<file path="src/rtl/frame_assembler_fifo.sv">
// Frame assembler feeding a frame-wide FIFO: channel words build a frame, last_word commits it.
// Build option FRAME_MASK_EN stores a per-frame written-channel mask; otherwise the mask reads all ones.
module frame_assembler_fifo #(
  parameter int NUM_CH      = 8,
  parameter int WORD_W      = 16,
  parameter int FRAME_DEPTH = 16,
  localparam int PTR_W      = $clog2(FRAME_DEPTH),
  localparam int CH_W       = (NUM_CH > 2) ? $clog2(NUM_CH) : 1,
  localparam int FRAME_W    = NUM_CH * WORD_W
) (
  input  logic               sample_clk,
  input  logic               reset_n,
  input  logic [WORD_W-1:0]  data_in,
  input  logic               done,
  input  logic [CH_W-1:0]    atmchsel,
  input  logic               last_word,
  input  logic [PTR_W:0]     threshold,
  input  logic               frame_pop,
  input  logic               clear_ovf,
  output logic [FRAME_W-1:0] frame_data_out,
  output logic [NUM_CH-1:0]  frame_valid_mask,
  output logic               fifo_ready,
  output logic [PTR_W:0]     fill_level,
  output logic               overflow
);

  logic [FRAME_W-1:0] asm_data;
  logic [FRAME_W-1:0] asm_data_next;
  logic [FRAME_W-1:0] mem [FRAME_DEPTH];
  logic [PTR_W-1:0]   wr_ptr;
  logic [PTR_W-1:0]   rd_ptr;
  logic [PTR_W:0]     thr_eff;
  logic               slot_ok;
  logic               commit;
  logic               full;
  logic               pop_ok;
  logic               drop;
  logic               push;

  assign slot_ok = done && (int'(atmchsel) < NUM_CH);
  assign commit  = done && last_word;
  assign full    = (fill_level == (PTR_W+1)'(FRAME_DEPTH));
  assign pop_ok  = frame_pop && (fill_level != '0);
  // A pop on the same edge frees the slot, so a commit into a full FIFO is still accepted.
  assign drop    = commit && full && !pop_ok;
  assign push    = commit && !drop;

  always_comb begin
    asm_data_next = asm_data;
    if (slot_ok) asm_data_next[int'(atmchsel)*WORD_W +: WORD_W] = data_in;
  end

  always_ff @(posedge sample_clk or negedge reset_n) begin
    if (!reset_n) begin
      asm_data       <= '0;
      wr_ptr         <= '0;
      rd_ptr         <= '0;
      fill_level     <= '0;
      overflow       <= 1'b0;
      frame_data_out <= '0;
    end else begin
      asm_data <= commit ? '0 : asm_data_next;
      if (push) wr_ptr <= wr_ptr + PTR_W'(1);
      if (pop_ok) begin
        rd_ptr         <= rd_ptr + PTR_W'(1);
        frame_data_out <= mem[rd_ptr];
      end
      if (push && !pop_ok)      fill_level <= fill_level + (PTR_W+1)'(1);
      else if (pop_ok && !push) fill_level <= fill_level - (PTR_W+1)'(1);
      if (drop)           overflow <= 1'b1;
      else if (clear_ovf) overflow <= 1'b0;
    end
  end

  // Frame storage carries no reset; only pointers and fill qualify its contents.
  always_ff @(posedge sample_clk) begin
    if (push) mem[wr_ptr] <= asm_data_next;
  end

`ifdef FRAME_MASK_EN
  logic [NUM_CH-1:0] asm_mask;
  logic [NUM_CH-1:0] asm_mask_next;
  logic [NUM_CH-1:0] mem_mask [FRAME_DEPTH];

  always_comb begin
    asm_mask_next = asm_mask;
    if (slot_ok) asm_mask_next[int'(atmchsel)] = 1'b1;
  end

  always_ff @(posedge sample_clk or negedge reset_n) begin
    if (!reset_n) begin
      asm_mask         <= '0;
      frame_valid_mask <= '0;
    end else begin
      asm_mask <= commit ? '0 : asm_mask_next;
      if (pop_ok) frame_valid_mask <= mem_mask[rd_ptr];
    end
  end

  always_ff @(posedge sample_clk) begin
    if (push) mem_mask[wr_ptr] <= asm_mask_next;
  end
`else
  assign frame_valid_mask = '1;
`endif

  assign thr_eff    = (threshold == '0) ? (PTR_W+1)'(1) : threshold;
  assign fifo_ready = (threshold <= (PTR_W+1)'(FRAME_DEPTH)) && (fill_level >= thr_eff);

endmodule

</file>
<file path="config.mk">
export PLATFORM = ihp-sg13g2
export DESIGN_NAME = frame_assembler_fifo
export DESIGN_NICKNAME = d
export VERILOG_FILES = /design/src/rtl/frame_assembler_fifo.sv
export SDC_FILE = /design/constraint.sdc
export NUM_CORES = 2
export LEC_CHECK = 0
export BUFFER_PORTS_ARGS = -buffer_cell sg13g2_buf_2
export CORE_MARGIN = 24
export CORE_UTILIZATION = 40
export CTS_BUF_LIST = sg13g2_buf_16
export DETAILED_ROUTE_END_ITERATION = 8
export PLACE_DENSITY = 0.66
export REMOVE_ABC_BUFFERS = 1
export SLEW_MARGIN = 20
export SYNTH_ARGS = -nofsm -noshare
export SYNTH_HDL_FRONTEND = slang
export SYNTH_SLANG_ARGS = --single-unit
</file>
<file path="constraint.sdc">
create_clock -name sample_clk -period 1.9 [get_ports sample_clk]
set_input_delay 0.095 -clock sample_clk [delete_from_list [all_inputs] [get_ports sample_clk]]
set_output_delay 0.095 -clock sample_clk [all_outputs]
set_load 0.02 [all_outputs]
</file>
==> reports/qor.txt <==
ant diodes - 0
slowest cell on the critical path - or4_1
DR vias/cell - 5.87
post-CTS setup buffer count - 0
root buf cell - buf_16
Worst Skew - 0.0200 ns
post-synthesis simple-gate area fraction - 11.2%
synthesized instance count - 9,105
reg2reg path depth - 10
Worst Setup SP - fill_level[2]
CTS tree - built
Slew headroom - 76.7%
starting density of the core - 40.2%
CP top delay family - buffers and inverters
Vert. Die Dim - 769 microns
failing checks - max-fanout violations
max-cap violations - 0
share of cells above drive strength 1 - 23.3%
Storage cell area - 0.114 sq mm
Detail Route Antenna Nets - 0
core area - 0.518 sq mm
Post-DP HPWL - 310,000 microns
IO Pins - 173
worst-path maximum fanout - 8
Worst Setup Slack, final - 0.0885 ns
initial drt markers - 3,190
CP required - 2.23 ns
clock-pin slew on the worst setup and hold paths - 0.03 ns
Compound-Gate Fraction of Synth Area - 10.9%
number of clock sinks - 2,318
RSZ-0062 raised after global routing - false
area leader, netlist - dfrbpq_1
fin. max-slew vios - 0
worst reg2reg setup slack - 0.09 ns
Hold Path Origin - data_in[4]
Filler cells - 28,908
Hold Violations, Final - 0
total CTS buffers - 371
post-synthesis mux area share - 11.6%
cell leakage power - 19,300 nW
final WL - 406,000 microns
PortBufs - 164
largest family of logic cells by synthesized area - multiplexers
Tapcells - 0
Overall Global Routing Usage - 8.59%
Avg Cell Area, Syn - 22.9 sq um
register area share after synthesis - 54.6%
row count - 190
per-cell routed wire length - 32.9 microns
vias in the first global route - 76,300
Ys Warns - 1
#FFs+latches synth - 2,318
crit share post-route - 95.3%
share of the synthesized area in the top cell type - 54.6%
Critical Path Max Stage Delay - 0.23 ns
startpoint types - register
GRT Residual Overflow - 0
min Tclk post-route - 1.81 ns
setup violators final - 0
hold crit path type - primary input to register
max-fanout violation count - 1
first-pass GRT wire length - 596,000 microns
critical path class - register to register
reg2reg start - fill_level[2]
synthesized cell area - 0.208 sq mm
hold depth - 3
CP endpoint kind - register
initial antenna violation count - 6
H-tree level count - 6
Hold EP - asm_data[84]
status - finished with violations
pwr/cell area - 770 mW/mm^2
Crit path depth - 10
xor/xnor share of the synthesized area - 0.0767%
synthesis-to-finish area growth - 13.8%
worst skew pair latency - 0.47 ns
gpl congestion - 0.451
Die Width - 769 microns
Final nets - 12,368
arrival time worst endpoint - 2.14 ns
critical-path cell list - or4_1 > buf_2 > or2_2 > nand3_1 > buf_4 > buf_4 > buf_2 > buf_1 > nand2_2 > o21ai_1
Worst-Margin Slew - 0.585 ns
Die Area - 0.592 sq mm
number of remaining DRC errors - 0
largest net degree at the start of global routing - 17
DR vias - 72,625
dpl ws - -0.225 ns
Synth area leaders - dfrbpq_1 (55%), mux4_1 (9.4%), o21ai_1 (6.7%)
Longest Clk Path Bufs - 4
drt first pass iters - 5
Worst VDD drop - 29.7 mV
CP Buf/Inv Count - 5
main flop type after synthesis - dfrbpq_1
final core occ - 45.7%
highest clock rate - 552 MHz
footprint of the multi-input gates - 0.0704 sq mm
Unique masters post-synth - 37
FF-to-FF End - mem[11][101]
## per-stage QoR
| step | TNS (ns) | cell area, sq um | total power [W] | cells | hold WS [ns] |
|---|---|---|---|---|---|
| 2_1_floorplan | - | 200000 | 0.123 | 10129 | 0.176 |
| 3_5_place_dp | -4.65 | 218000 | 0.137 | 11955 | 0.243 |
| 5_1_grt | 0 | 237000 | 0.189 | 12367 | 0.0315 |
| 6_report | 0 | 237000 | 0.182 | 12367 | 0.106 |
| 3_3_place_gp | 0 | 218000 | 0.136 | 11952 | 0.246 |
| 4_1_cts | 0 | 237000 | 0.183 | 12367 | 0.0204 |
## layout make-up
| type | count | area share [%] |
|---|---|---|
| Sequential cell | 2318 | 48.0 |
| Inverter | 134 | 0.308 |
| Timing Repair Buffer | 1836 | 7.98 |
| Clock inverter | 1 | 0.00307 |
| Multi-Input combinational cell | 5621 | 29.8 |
| Clock buffer | 401 | 7.68 |
| Tie cell | 2056 | 6.30 |
## cell usage after synthesis (all sizes together), types with 8 or more instances
cell type,n
a21oi,774
a22oi,127
buf,1031
dfrbpq,2318
inv,134
mux2,256
mux4,514
nand2,1435
nand3,12
nor2,817
nor2b,97
o21ai,1541
xnor2,8
## cells by family (layout without fill, tap and decap cells)
logic type / after synthesis / after routing
AND/OR/NAND/NOR: 2396 / 2396
XOR/XNOR: 11 / 11
buffers and inverters: 1165 / 2372
flip-flops: 2318 / 2318
other: 1 / 2056
multiplexers: 770 / 770
AO/OA/AOI/OAI: 2444 / 2444
## layer usage
| metal | routed length, microns | GRT usage [%] |
|---|---|---|
| Metal2 | 212000 | 20.0 |
| Metal4 | 7020 | 0.0886 |
| Metal5 | 53 | 0 |
| Metal3 | 187000 | 14.7 |
## how the worst max path moves through the flow
| stage | end | slack [ns] |
|---|---|---|
| floorplan | frame_data_out[106] | -9.04 |
| global placement | mem[1][76] | 0.07 |
| detailed placement | frame_data_out[38] | -0.23 |
| CTS | frame_data_out[49] | 0.06 |
| global route | mem[11][123] | 0.005 |
| finish | mem[11][101] | 0.09 |
## registers in the layout, indices dropped and copies added (netlist names)
name / flops
asm_data: 128
fill_level: 5
frame_data_out: 128
mem: 2048
overflow: 1
rd_ptr: 4
wr_ptr: 4
## tightest hold or removal path, delay by kind of cell
| family | cells | cell delay (ns) |
|---|---|---|
| and+or+nand+nor | 1 | 0.04 |
| buffers and inverters | 1 | 0.21 |
| AOI/OAI and AO/OA | 1 | 0.17 |
## repair_timing
| item | CTS | global route |
|---|---|---|
| pin swaps | 0 | 4 |
| hold buffers | 10 | 0 |
| setup endpoints to repair | 47 | 87 |
| gates resized for setup | 6 | 6 |
| endpoints found under the hold margin | 24 | 0 |
| cloned | 0 | 0 |
## cell usage in the layout (no fill, tap or decap), drive strengths merged
cell type / count
mux4: 514
a21o: 1
nand2: 1435
or4: 1
nor2: 817
and3: 1
or3: 1
o21ai: 1541
dfrbpq: 2318
xor2: 3
a221oi: 1
inv: 135
nand2b: 7
tiehi: 2056
nor4: 5
xnor2: 8
and2: 5
dlygate4sd3: 10
or2: 3
nand3: 12
nor3: 7
a22oi: 127
buf: 2227
nor2b: 97
a21oi: 774
mux2: 256
nand4: 2
and4: 3
## power by group
| part | internal (W) | switching, W | total (W) |
|---|---|---|---|
| Clock | 0.0307 | 0.0155 | 0.0462 |
| Sequential | 0.0878 | 0.00631 | 0.0941 |
| Combinational | 0.0236 | 0.0185 | 0.0420 |
(Power assumes the default switching activity.)
